<file path="src/rtl/cla_multiword_add_ctrl_pkg.sv">
// Shared definitions for the multi-word CLA sequencer: state encoding and index width helper.
package cla_ctrl_pkg;

  localparam logic [1:0] ST_IDLE = 2'd0;
  localparam logic [1:0] ST_RUN  = 2'd1;
  localparam logic [1:0] ST_DONE = 2'd2;

  // StSpare is unreachable in normal operation and behaves as StIdle.
  typedef enum logic [1:0] {
    StIdle  = ST_IDLE,
    StRun   = ST_RUN,
    StDone  = ST_DONE,
    StSpare = 2'd3
  } state_e;

  function automatic int unsigned idx_width(input int unsigned words);
    return (words > 1) ? $clog2(words) : 1;
  endfunction

endpackage

</file>
<file path="src/rtl/cla_multiword_add_ctrl_if.sv">
// Operand-in / result-out valid-ready bundle for the multi-word CLA sequencer.
interface cla_multiword_add_ctrl_if #(
  parameter int unsigned N     = 16,
  parameter int unsigned WORDS = 4
);
  localparam int unsigned W = N * WORDS;

  logic         in_valid;
  logic         in_ready;
  logic [W-1:0] a;
  logic [W-1:0] b;
  logic         cin;
  logic         out_valid;
  logic         out_ready;
  logic [W-1:0] sum;
  logic         cout;

  modport master (
    output in_valid, a, b, cin, out_ready,
    input  in_ready, out_valid, sum, cout
  );

  modport slave (
    input  in_valid, a, b, cin, out_ready,
    output in_ready, out_valid, sum, cout
  );

endinterface

</file>
<file path="src/rtl/cla_multiword_add_ctrl_cla.sv">
// Purely combinational N-bit carry-lookahead adder; every carry is a flat sum of products.
module carry_lookahead_adder #(
  parameter int unsigned N = 16
) (
  input  logic [N-1:0] a_i,
  input  logic [N-1:0] b_i,
  input  logic         cin_i,
  output logic [N-1:0] sum_o,
  output logic         cout_o
);

  logic [N-1:0] gen;
  logic [N-1:0] prop;
  logic [N:0]   carry;
  logic         prop_run;
  logic         carry_acc;

  assign gen  = a_i & b_i;
  assign prop = a_i ^ b_i;

  // c[i+1] = g[i] | p[i]g[i-1] | ... | p[i]..p[0]cin, built without reading earlier carries.
  always_comb begin
    carry     = '0;
    prop_run  = 1'b1;
    carry_acc = 1'b0;
    carry[0]  = cin_i;
    for (int i = 0; i < int'(N); i++) begin
      prop_run  = 1'b1;
      carry_acc = 1'b0;
      for (int j = i; j >= 0; j--) begin
        carry_acc = carry_acc | (gen[j] & prop_run);
        prop_run  = prop_run & prop[j];
      end
      carry[i+1] = carry_acc | (prop_run & cin_i);
    end
  end

  assign sum_o  = prop ^ carry[N-1:0];
  assign cout_o = carry[N];

endmodule

</file>
<file path="src/rtl/cla_multiword_add_ctrl.sv">
// Performs N*WORDS-bit adds by stepping one N-bit CLA across the operand slices, LSB first.
module cla_multiword_add_ctrl
  import cla_ctrl_pkg::*;
#(
  parameter int unsigned N     = 16,
  parameter int unsigned WORDS = 4
) (
  input  logic                     clk,
  input  logic                     rst_n,
  cla_multiword_add_ctrl_if.slave  bus,
  output logic                     busy
);

  localparam int unsigned    IdxW    = idx_width(WORDS);
  localparam logic [IdxW-1:0] LastIdx = IdxW'(WORDS - 1);

  state_e                    state_q, state_d;
  logic [IdxW-1:0]           idx_q, idx_d;
  logic [WORDS-1:0][N-1:0]   op_a_q, op_a_d;
  logic [WORDS-1:0][N-1:0]   op_b_q, op_b_d;
  logic [WORDS-1:0][N-1:0]   sum_q, sum_d;
  logic                      carry_q, carry_d;
  logic                      cout_q, cout_d;

  logic [N-1:0]              slice_a;
  logic [N-1:0]              slice_b;
  logic [N-1:0]              slice_sum;
  logic                      slice_cout;

  assign slice_a = op_a_q[idx_q];
  assign slice_b = op_b_q[idx_q];

  carry_lookahead_adder #(
    .N (N)
  ) u_cla (
    .a_i    (slice_a),
    .b_i    (slice_b),
    .cin_i  (carry_q),
    .sum_o  (slice_sum),
    .cout_o (slice_cout)
  );

  always_comb begin
    state_d = state_q;
    idx_d   = idx_q;
    op_a_d  = op_a_q;
    op_b_d  = op_b_q;
    sum_d   = sum_q;
    carry_d = carry_q;
    cout_d  = cout_q;
    case (state_q)
      StRun: begin
        sum_d[idx_q] = slice_sum;
        carry_d      = slice_cout;
        if (idx_q == LastIdx) begin
          cout_d  = slice_cout;
          state_d = StDone;
        end else begin
          idx_d = idx_q + IdxW'(1);
        end
      end
      StDone: begin
        if (bus.out_ready) begin
          state_d = StIdle;
        end
      end
      default: begin
        // StIdle, and the spare encoding treated identically.
        state_d = StIdle;
        if (bus.in_valid) begin
          op_a_d  = bus.a;
          op_b_d  = bus.b;
          carry_d = bus.cin;
          idx_d   = '0;
          sum_d   = '0;
          state_d = StRun;
        end
      end
    endcase
  end

  always_ff @(posedge clk) begin
    if (!rst_n) begin
      state_q <= StIdle;
      idx_q   <= '0;
      op_a_q  <= '0;
      op_b_q  <= '0;
      sum_q   <= '0;
      carry_q <= 1'b0;
      cout_q  <= 1'b0;
    end else begin
      state_q <= state_d;
      idx_q   <= idx_d;
      op_a_q  <= op_a_d;
      op_b_q  <= op_b_d;
      sum_q   <= sum_d;
      carry_q <= carry_d;
      cout_q  <= cout_d;
    end
  end

  // Handshake outputs come from the state register alone.
  always_comb begin
    bus.in_ready  = (state_q != StRun) && (state_q != StDone);
    bus.out_valid = (state_q == StDone);
    busy          = (state_q == StRun) || (state_q == StDone);
  end

  assign bus.sum  = sum_q;
  assign bus.cout = cout_q;

endmodule

</file>
<file path="src/flat_wrapper.sv">
// flat-port wrapper written by rule: the top's interface ports become plain ports
module cla_multiword_add_ctrl_flat import cla_ctrl_pkg::*;
#(
  parameter int unsigned N     = 16,
  parameter int unsigned WORDS = 4
)
  (clk, rst_n, busy, bus_in_valid, bus_a, bus_b, bus_cin, bus_out_ready, bus_in_ready, bus_out_valid, bus_sum, bus_cout);
  cla_multiword_add_ctrl_if #(.N(N), .WORDS(WORDS)) bus_i ();
  input  logic clk;
  input  logic rst_n;
  output logic busy;
  input wire logic [$bits(bus_i.in_valid)-1:0] bus_in_valid;
  input wire logic [$bits(bus_i.a)-1:0] bus_a;
  input wire logic [$bits(bus_i.b)-1:0] bus_b;
  input wire logic [$bits(bus_i.cin)-1:0] bus_cin;
  input wire logic [$bits(bus_i.out_ready)-1:0] bus_out_ready;
  output wire logic [$bits(bus_i.in_ready)-1:0] bus_in_ready;
  output wire logic [$bits(bus_i.out_valid)-1:0] bus_out_valid;
  output wire logic [$bits(bus_i.sum)-1:0] bus_sum;
  output wire logic [$bits(bus_i.cout)-1:0] bus_cout;
  assign bus_i.in_valid = bus_in_valid;
  assign bus_i.a = bus_a;
  assign bus_i.b = bus_b;
  assign bus_i.cin = bus_cin;
  assign bus_i.out_ready = bus_out_ready;
  assign bus_in_ready = bus_i.in_ready;
  assign bus_out_valid = bus_i.out_valid;
  assign bus_sum = bus_i.sum;
  assign bus_cout = bus_i.cout;
  cla_multiword_add_ctrl #(.N(N), .WORDS(WORDS)) u_core (.clk(clk), .rst_n(rst_n), .bus(bus_i), .busy(busy));
endmodule
</file>
<file path="config.mk">
export PLATFORM = ihp-sg13g2
export DESIGN_NAME = cla_multiword_add_ctrl_flat
export DESIGN_NICKNAME = d
export VERILOG_FILES = /design/src/rtl/cla_multiword_add_ctrl_pkg.sv /design/src/rtl/cla_multiword_add_ctrl_if.sv /design/src/rtl/cla_multiword_add_ctrl_cla.sv /design/src/rtl/cla_multiword_add_ctrl.sv /design/src/flat_wrapper.sv
export SDC_FILE = /design/constraint.sdc
export NUM_CORES = 1
export LEC_CHECK = 0
export BUFFER_PORTS_ARGS = -buffer_cell sg13g2_buf_2
export CAP_MARGIN = 25
export CORE_MARGIN = 20
export CORE_UTILIZATION = 60
export CTS_BUF_LIST = sg13g2_buf_16
export DETAILED_ROUTE_END_ITERATION = 6
export PLACE_DENSITY = 0.87
export SYNTH_ARGS = -nofsm -noshare
export SYNTH_HDL_FRONTEND = slang
export SYNTH_SLANG_ARGS = --single-unit
</file>
<file path="constraint.sdc">
create_clock -name clk -period 4.05 [get_ports clk]
set_input_delay 0.81 -clock clk [delete_from_list [all_inputs] [get_ports clk]]
set_output_delay 0.81 -clock clk [all_outputs]
set_load 0.02 [all_outputs]
</file>
==> results.sh, run 1 <==
export IMPL_antenna_found_initial=0
export IMPL_yosysTopAreaCell="dfrbpq_1"
export IMPL_vias=7983
export IMPL_grt_start_max_net_pins=17
export IMPL_drv_cap=0
export IMPL_leakage_uw=0.600
export IMPL_max_freq_mhz=334
export IMPL_synth_cell_type_count=31
export IMPL_clkTransAtPathRegs_ps=20
export IMPL_place_congestion=0.584
export IMPL_layout_common_cells="202 x buf_2, 198 x dfrbpq_1, 198 x tiehi, 144 x and2_1, 136 x mux2_1"
export IMPL_wl_um=40800
export IMPL_hold_buffers=0
export IMPL_cts_root_buf="buf_16"
export IMPL_power_uw=5780
export IMPL_pwr_density_cell_mw_per_mm2=238
export IMPL_wl_per_cell_um=29.2
export IMPL_coreArea_mm2=0.0307
export IMPL_setup_viol=0
export IMPL_groute_usage_overall_pct=11.5
export IMPL_port_buffers=200
export IMPL_tightestPinTransition_ps=441
export IMPL_cts_tree="built"
export IMPL_syn_inst=928
export IMPL_cp_arrival_ps=3150
export IMPL_cts_sinks=198
export IMPL_worstSetupPathType="flop to flop"
export IMPL_tap_cells=0
export IMPL_startpoint_type="flop"
export IMPL_violations="fanout limit"
export IMPL_design_area_mm2=0.0242
export IMPL_synth_seq_cells=198
export IMPL_syn_cell_area_mm2=0.0188
export IMPL_outcome="finished with violations"
export IMPL_slew_viol_final=0
export IMPL_drv_fanout=1
export IMPL_place_ws_ps=1160
export IMPL_dpl_hpwl_um=32000
export IMPL_postPlaceCellArea_mm2=0.0220
export IMPL_yosysWarningCount=1
export IMPL_die_w_um=217
export IMPL_min_path_type="flop to flop"
export IMPL_tns_ps=0
export IMPL_final_nets=1527
export IMPL_r2r_cells=12
export IMPL_worst_setup_path_end_kind="flop"
export IMPL_cts_resized=0
export IMPL_slew_headroom_pct=82.4
export IMPL_hold_viol=0
export IMPL_postCtsSetupBuffers=0
export IMPL_drt_iter0_drc=501
export IMPL_rows=46
export IMPL_min_period_over_period_pct=73.8
export IMPL_cts_path_max_buffers=3
export IMPL_initial_core_util_pct=61.1
export IMPL_hold_depth=2
export IMPL_ant_nets=0
export IMPL_drc_errors=0
export IMPL_avgSynthCellArea_um2=20.2
export IMPL_grt_pass1_vias=8400
export IMPL_dr_pass1_iters=4
export IMPL_clock_latency_ps=290
export IMPL_synth_area_leaders="dfrbpq_1 52%, mux2_1 13%, and2_1 7.0%"
export IMPL_dieArea_mm2=0.0470
export IMPL_ioPinCount=201
export IMPL_cp_max_fo=8
export IMPL_vias_per_cell=5.71
export IMPL_antenna_cells=0
export IMPL_finClkSkew_ps=7.72
export IMPL_final_common_cell="buf_2"
export IMPL_grt_overflow=0
export IMPL_max_vdd_ir_drop_mv=4.09
export IMPL_rsz0062_at_grt="no"
export IMPL_netlist_area_leader_share_pct=51.7
export IMPL_drive_above_1_share_pct=18.1
export IMPL_cts_max_level=5
export IMPL_grt_pass1_wl_um=62100
export IMPL_setup_slack_ps=1060
export IMPL_fin_crit_ps=2990
export IMPL_cts_buffers=49
export IMPL_seq_area_frac_synth_pct=51.7
export IMPL_required_ps=4210
export IMPL_die_h_um=217
export IMPL_syn_to_final_growth_pct=29.1
[layer usage]
layer	routed length, µm	GRT usage, %
Metal4	1510	0.103
Metal5	28	0
Metal3	17700	17.9
Metal2	21600	29.4
[sequential cells by signal (all words and copies together), names as in the netlist]
register and count:
u_core.op_b_q 64, u_core.bus.cout 1, u_core.state_q 2, u_core.bus.sum 64, u_core.carry_q 1, u_core.op_a_q 64, u_core.idx_q 2
[cell usage after synthesis (all sizes together)]
library cell and instances:
a21oi 28, o21ai 21, nor4 1, nand3 26, nand2 28, nor3 7, nand2b 3, and2 144
inv 14, nor2 83, xnor2 21, buf 69, xor2 17, or2 7, and3 5, dfrbpq 198
a22oi 47, mux2 136, a221oi 5, mux4 34, nand4 15, nor2b 3, a21o 7, nand3b 8
tiehi 1
[final cells by class]
class	instances	area (µm²)
clock buffer	49	2220
timing repair buffer	287	2450
clock inverter	6	32.7
multi-input combinational	646	8310
inverter	14	76.2
sequential	198	9700
fill	1130	6480
tie	198	1440
[report_power, final]
part	internal (µW)	total, µW	switching (µW)
logic	254	512	258
registers	2770	2810	43.0
clock network	1760	2460	699
[critical path, stage by stage (launching register included)]
cell and delay [ps]:
dfrbpq_1 330, buf_2 260, buf_2 270, mux4_1 340, xnor2_1 160, nor3_2 70
a221oi_1 220, nand3_1 180, nand4_1 80, nand4_1 400, nand2_1 270, mux2_1 210
a21oi_1 60
[stage by stage]
| step | hold slack [ps] | util [%] | instances |
|---|---|---|---|
| 2_1_floorplan | 328 | - | 1125 |
| 3_3_place_gp | 294 | 71.6 | 1343 |
| 3_5_place_dp | 288 | 71.6 | 1343 |
| 4_1_cts | 296 | 78.9 | 1398 |
| 5_1_grt | 308 | 78.9 | 1398 |
| 6_report | 303 | 78.9 | 1398 |
[path summary, 6_finish.rpt]
check	start	end	slack, ps
hold / removal	u_core.bus.sum[25]	u_core.bus.sum[25]	300
hold reg to reg	u_core.bus.sum[25]	u_core.bus.sum[25]	300
setup / recovery	u_core.idx_q[0]	u_core.bus.sum[31]	1060
setup reg to reg	u_core.idx_q[0]	u_core.bus.sum[31]	1060
[logic make-up (layout without fill, tap and decap cells)]
group	Yosys count	count (layout)	synth area share, %
AND/OR/NAND/NOR	330	330	15.3
flip-flops	198	198	51.7
multiplexers	170	170	20.0
AO/OA/AOI/OAI	108	108	5.97
buffers and inverters	83	356	4.01
XOR/XNOR	38	38	2.94
other	1	198	0.0387
No activity file was read; power rests on OpenSTA's default activity.
==> inputs of run 2 (changes only) <==
--- a/config.mk
+++ b/config.mk
@@ -8,10 +8,10 @@
 export BUFFER_PORTS_ARGS = -buffer_cell sg13g2_buf_2
 export CAP_MARGIN = 25
 export CORE_MARGIN = 20
-export CORE_UTILIZATION = 60
+export CORE_UTILIZATION = 51
 export CTS_BUF_LIST = sg13g2_buf_16
 export DETAILED_ROUTE_END_ITERATION = 6
-export PLACE_DENSITY = 0.87
+export PLACE_DENSITY = 0.78
 export SYNTH_ARGS = -nofsm -noshare
 export SYNTH_HDL_FRONTEND = slang
 export SYNTH_SLANG_ARGS = --single-unit
==> constraint.sdc (replaced) <==
create_clock -name clk -period 2.75 [get_ports clk]
set_input_delay 0.55 -clock clk [delete_from_list [all_inputs] [get_ports clk]]
set_output_delay 0.55 -clock clk [all_outputs]
set_load 0.02 [all_outputs]
==> results.sh, run 2 (synthesized netlist as in run 1, its figures left out) <==
export IMPL_outcome="finished with violations"
export IMPL_violations="fanout limit"
export IMPL_cp_num_buf_inv=3
export IMPL_setup_slack_ps=271
export IMPL_coreArea_mm2=0.0362
export IMPL_tap_cells=0
export IMPL_cp_max_fo=8
export IMPL_syn_to_final_growth_pct=29.7
export IMPL_slew_viol_final=0
export IMPL_grt_pass1_wl_um=61200
export IMPL_worstPathCellList="buf_8 -> buf_1 -> buf_1 -> mux4_1 -> or2_1 -> nor2_1 -> nor2_1 -> nand3_1 -> o21ai_1 -> xnor2_1 -> a22oi_1 -> nor2_1"
export IMPL_rsz0062_at_grt="no"
export IMPL_dr_pass1_iters=4
export IMPL_grt_pass1_vias=8319
export IMPL_port_buffers=200
export IMPL_wl_per_cell_um=28.7
export IMPL_place_ws_ps=327
export IMPL_dpl_hpwl_um=32200
export IMPL_groute_layer_metal4_usage_pct=0.0970
export IMPL_crit_path_frequent_cell="nor2_1"
export IMPL_leakage_uw=0.918
export IMPL_seq_area_mm2=0.00970
export IMPL_drv_cap=0
export IMPL_startpoint_type="flop"
export IMPL_ant_nets=0
export IMPL_r2r_cells=12
export IMPL_grt_busiest_layer="Metal2"
export IMPL_min_period_over_period_pct=90.2
export IMPL_drt_iter0_drc=391
export IMPL_clkTransAtPathRegs_ps=20
export IMPL_path_depth=12
export IMPL_drv_fanout=1
export IMPL_grt_start_max_net_pins=17
export IMPL_slew_headroom_pct=82.2
export IMPL_die_w_um=232
export IMPL_cpPeakStageDelay_ps=300
export IMPL_cts_tree="built"
export IMPL_drive_above_1_share_pct=18.1
export IMPL_layout_common_cells="203 x buf_2, 198 x dfrbpq_1, 198 x tiehi, 144 x and2_1, 136 x mux2_1"
export IMPL_final_nets=1540
export IMPL_hold_buffers=0
export IMPL_grt_use_metal3_pct=16.9
export IMPL_initial_core_util_pct=51.9
export IMPL_vias=7884
export IMPL_final_common_cell="buf_2"
export IMPL_max_vdd_ir_drop_mv=15.9
export IMPL_drt_metal2_wl_um=20400
export IMPL_hold_depth=2
export IMPL_cts_sinks=198
export IMPL_setup_viol=0
export IMPL_cts_root_buf="buf_16"
export IMPL_routed_wl_metal3_um=19100
export IMPL_cts_buffers=49
export IMPL_cp_arrival_ps=2640
export IMPL_use_metal2_pct=23.4
export IMPL_rows=50
export IMPL_max_freq_mhz=403
export IMPL_finish_utilization_pct=67.3
export IMPL_grt_overflow=0
export IMPL_nFillCells=1663
export IMPL_place_congestion=0.558
export IMPL_die_h_um=232
export IMPL_wl_um=40500
export IMPL_worstSetupPathType="flop to flop"
export IMPL_pwr_density_cell_mw_per_mm2=349
export IMPL_metal4_length_um=925
export IMPL_antenna_cells=0
export IMPL_multiInputGateArea_mm2=0.00831
export IMPL_drc_errors=0
export IMPL_groute_usage_overall_pct=9.93
export IMPL_dieArea_mm2=0.0538
export IMPL_finClkSkew_ps=18.4
export IMPL_worst_setup_path_end_kind="flop"
export IMPL_cts_max_level=5
export IMPL_ioPinCount=201
export IMPL_clock_latency_ps=300
export IMPL_tightestPinTransition_ps=447
export IMPL_cts_resized=0
export IMPL_required_ps=2910
export IMPL_postCtsSetupBuffers=0
export IMPL_crit_slowest_cell="dfrbpq_1"
export IMPL_cts_path_max_buffers=3
export IMPL_fin_crit_ps=2480
export IMPL_antenna_found_initial=0
export IMPL_vias_per_cell=5.59
export IMPL_hold_viol=0
export IMPL_tns_ps=0
export IMPL_min_path_type="flop to flop"
export IMPL_path_delay_family="simple AND/OR/NAND/NOR gates"
-- run 2: tightest hold or removal path: stages (launching register included) --
cell and delay [ps]:
dfrbpq_1 180, nand3_1 40, o21ai_1 40
-- run 2: cell type report --
type | count | share of cell area [%]
timing repair buffer | 300 | 10.6
clock buffer | 49 | 9.13
clock inverter | 6 | 0.134
inverter | 14 | 0.313
tie | 198 | 5.90
sequential | 198 | 39.8
multi-input combinational | 646 | 34.1
-- run 2: final timing paths --
kind	to	start	slack, ps
max	u_core.bus.sum[8]	u_core.idx_q[0]	270
min	u_core.bus.sum[57]	u_core.bus.sum[57]	300
max reg2reg	u_core.bus.sum[8]	u_core.idx_q[0]	270
min reg2reg	u_core.bus.sum[57]	u_core.bus.sum[57]	300
-- run 2: power breakdown --
part,internal (µW),switching (µW)
clock,2590,1020
sequential,4080,58.2
combinational,377,384
total,7040,1460
-- run 2: per-layer routing --
| layer | share of wire, % | vias up |
|---|---|---|
| Metal1 | - | 4219 |
| Metal2 | 50 | 3490 |
| Metal3 | 47 | 169 |
| Metal4 | 2.3 | 6 |
| Metal5 | 0.057 | - |
-- run 2: through the flow --
step                      hold slack (ps)  power (µW)  cells  instance area (µm²)
after floorplan                       328        4680   1125                20200
after global placement                292        4890   1356                22100
after detailed placement              286        4910   1356                22100
after CTS                             293        8520   1411                24400
after global routing                  317        8730   1411                24400
final                                 299        8510   1411                24400
==> inputs of run 3 (changes only) <==
--- a/config.mk
+++ b/config.mk
@@ -7,11 +7,12 @@
 export LEC_CHECK = 0
 export BUFFER_PORTS_ARGS = -buffer_cell sg13g2_buf_2
 export CAP_MARGIN = 25
+export CORE_ASPECT_RATIO = 0.5
 export CORE_MARGIN = 20
 export CORE_UTILIZATION = 51
 export CTS_BUF_LIST = sg13g2_buf_16
 export DETAILED_ROUTE_END_ITERATION = 6
-export PLACE_DENSITY = 0.78
+export PLACE_DENSITY = 0.87
 export SYNTH_ARGS = -nofsm -noshare
 export SYNTH_HDL_FRONTEND = slang
 export SYNTH_SLANG_ARGS = --single-unit
==> results.sh, run 3 (synthesized netlist as in run 1, its figures left out) <==
export IMPL_outcome="finished with violations"
export IMPL_grt_start_max_net_pins=17
export IMPL_antenna_found_initial=0
export IMPL_drive_above_1_share_pct=18.6
export IMPL_dr_pass1_iters=5
export IMPL_routed_wl_metal3_um=17300
export IMPL_slew_headroom_pct=81.5
export IMPL_layout_common_cells="205 x buf_2, 198 x tiehi, 197 x dfrbpq_1, 144 x and2_1, 136 x mux2_1"
export IMPL_vias_per_cell=6.29
export IMPL_drv_cap=0
export IMPL_cts_root_buf="buf_16"
export IMPL_drt_metal2_wl_um=26600
export IMPL_min_period_over_period_pct=93.0
export IMPL_coreArea_mm2=0.0358
export IMPL_cp_arrival_ps=2730
export IMPL_ioPinCount=201
export IMPL_internal_power_uw=7040
export IMPL_tightestPinTransition_ps=464
export IMPL_cts_sinks=198
export IMPL_fin_crit_ps=2560
export IMPL_die_h_um=176
export IMPL_hold_viol=0
export IMPL_worstHoldStart="u_core.bus.sum[46]"
export IMPL_required_ps=2920
export IMPL_crit_slowest_cell="mux4_1"
export IMPL_nFillCells=1503
export IMPL_p_sw_uw=1570
export IMPL_power_uw=8620
export IMPL_grt_overflow=0
export IMPL_drv_fanout=1
export IMPL_slew_viol_final=0
export IMPL_groute_layer_metal4_usage_pct=1.15
export IMPL_grt_busiest_layer="Metal2"
export IMPL_tap_cells=0
export IMPL_clkTransAtPathRegs_ps=20
export IMPL_tns_ps=0
export IMPL_antenna_cells=0
export IMPL_max_freq_mhz=391
export IMPL_initial_core_util_pct=52.4
export IMPL_rows=35
export IMPL_worst_setup_path_end_kind="flop"
export IMPL_drc_errors=0
export IMPL_metal4_length_um=3480
export IMPL_power_frac_clock_pct=42.6
export IMPL_grt_use_metal3_pct=14.6
export IMPL_port_buffers=200
export IMPL_min_path_type="flop to flop"
export IMPL_clock_latency_ps=290
export IMPL_grt_pass1_vias=8870
export IMPL_dpl_hpwl_um=34800
export IMPL_wl_per_cell_um=33.8
export IMPL_final_nets=1535
export IMPL_worstPathCellList="buf_4 -> buf_2 -> mux4_1 -> xnor2_1 -> or2_1 -> nor2_1 -> and3_1 -> nand4_1 -> nand4_1 -> buf_2 -> buf_1 -> a21o_1 -> nand4_1 -> and2_1"
export IMPL_cts_max_level=5
export IMPL_setup_viol=0
export IMPL_worstSetupPathType="flop to flop"
export IMPL_drt_iter0_drc=623
export IMPL_syn_to_final_growth_pct=29.6
export IMPL_rsz0062_at_grt="no"
export IMPL_cp_max_fo=8
export IMPL_p_sw_share_pct=18.3
export IMPL_violations="fanout limit"
export IMPL_p_comb_share_pct=9.3
export IMPL_cpPeakStageDelay_ps=330
export IMPL_hold_depth=2
export IMPL_r2r_cells=14
export IMPL_r2r_start="u_core.idx_q[0]"
export IMPL_ant_nets=0
export IMPL_cts_path_max_buffers=3
export IMPL_p_seq_share_pct=48.1
export IMPL_r2r_end="u_core.bus.sum[61]"
export IMPL_wl_um=47500
export IMPL_max_vdd_ir_drop_mv=6.96
export IMPL_place_congestion=0.517
export IMPL_dieArea_mm2=0.0547
export IMPL_path_delay_family="simple AND/OR/NAND/NOR gates"
export IMPL_groute_usage_overall_pct=11.1
export IMPL_pwr_density_cell_mw_per_mm2=354
export IMPL_grt_pass1_wl_um=70000
export IMPL_startpoint_type="flop"
export IMPL_crit_path_frequent_cell="nand4_1"
export IMPL_cp_num_buf_inv=4
export IMPL_hold_buffers=0
export IMPL_cts_buffers=49
export IMPL_leakage_uw=0.923
export IMPL_finClkSkew_ps=5.93
export IMPL_cts_tree="built"
export IMPL_die_w_um=311
export IMPL_use_metal2_pct=30.9
export IMPL_r2r_setup_slack_ps=190
export IMPL_vias=8850
export IMPL_final_common_cell="buf_2"
export IMPL_min_to="u_core.bus.sum[46]"
[run 3: cell types whose count changed in the layout (fill, tap and decap cells not counted), sizes merged]
cell / before / now
buf: 349 / 344
[run 3: layer usage]
layer	part of all wire [%]	vias up
Metal1	-	4216
Metal2	56	4168
Metal3	36	452
Metal4	7.3	14
Metal5	0.25	-
[run 3: how the worst max path moves through the flow]
stage                                from                  to  slack [ps]  cells after the start
after floorplan           u_core.idx_q[0]  u_core.bus.sum[45]         870                     14
after global placement    u_core.idx_q[0]  u_core.bus.sum[63]         220                     11
after detailed placement  u_core.idx_q[0]  u_core.bus.sum[31]          40                     11
after CTS                 u_core.idx_q[0]  u_core.bus.sum[57]         140                     11
after global routing      u_core.idx_q[0]  u_core.bus.sum[61]          90                     14
final                     u_core.idx_q[0]  u_core.bus.sum[61]         190                     14
[run 3: power by group through the flow]
stage | combinational (µW) | sequential [µW] | clock (µW)
after floorplan | 535 | 4140 | 0
after global routing | 847 | 4160 | 3800
after CTS | 776 | 4150 | 3670
after global placement | 725 | 4170 | 0
final | 797 | 4150 | 3670
after detailed placement | 750 | 4170 | 0
[run 3: area by class of cell]
cell class | count | area [µm²] | share of cell area, %
multi-input combinational | 646 | 8310 | 34.2
clock inverter | 6 | 32.7 | 0.134
inverter | 14 | 76.2 | 0.313
tie | 198 | 1440 | 5.91
timing repair buffer | 295 | 2550 | 10.5
clock buffer | 49 | 2220 | 9.13
sequential | 198 | 9700 | 39.9
[run 3: worst min-delay path: cells and delay by family (launching register included)]
kind | cells | cell delay (ps)
simple gates | 1 | 40
compound gates | 1 | 50
flops | 1 | 170
[run 3: stage by stage]
step                area [µm²]  util (%)  hold WS [ps]  cells  setup slack [ps]
floorplan                20200         -           328   1125               874
global placement         22100      61.6           279   1349               222
detailed placement       22100      61.6           283   1349              40.9
CTS                      24300      67.9           290   1406               140
global route             24300      67.9           307   1406              90.9
finish                   24300      67.9           292   1406               192
[run 3: repair_timing]
action                                  4_1_cts  5_1_grt
endpoints found under the setup margin        5        3
pin swaps                                     1        0
setup buffers                                 2        0
resized for setup                             0        2
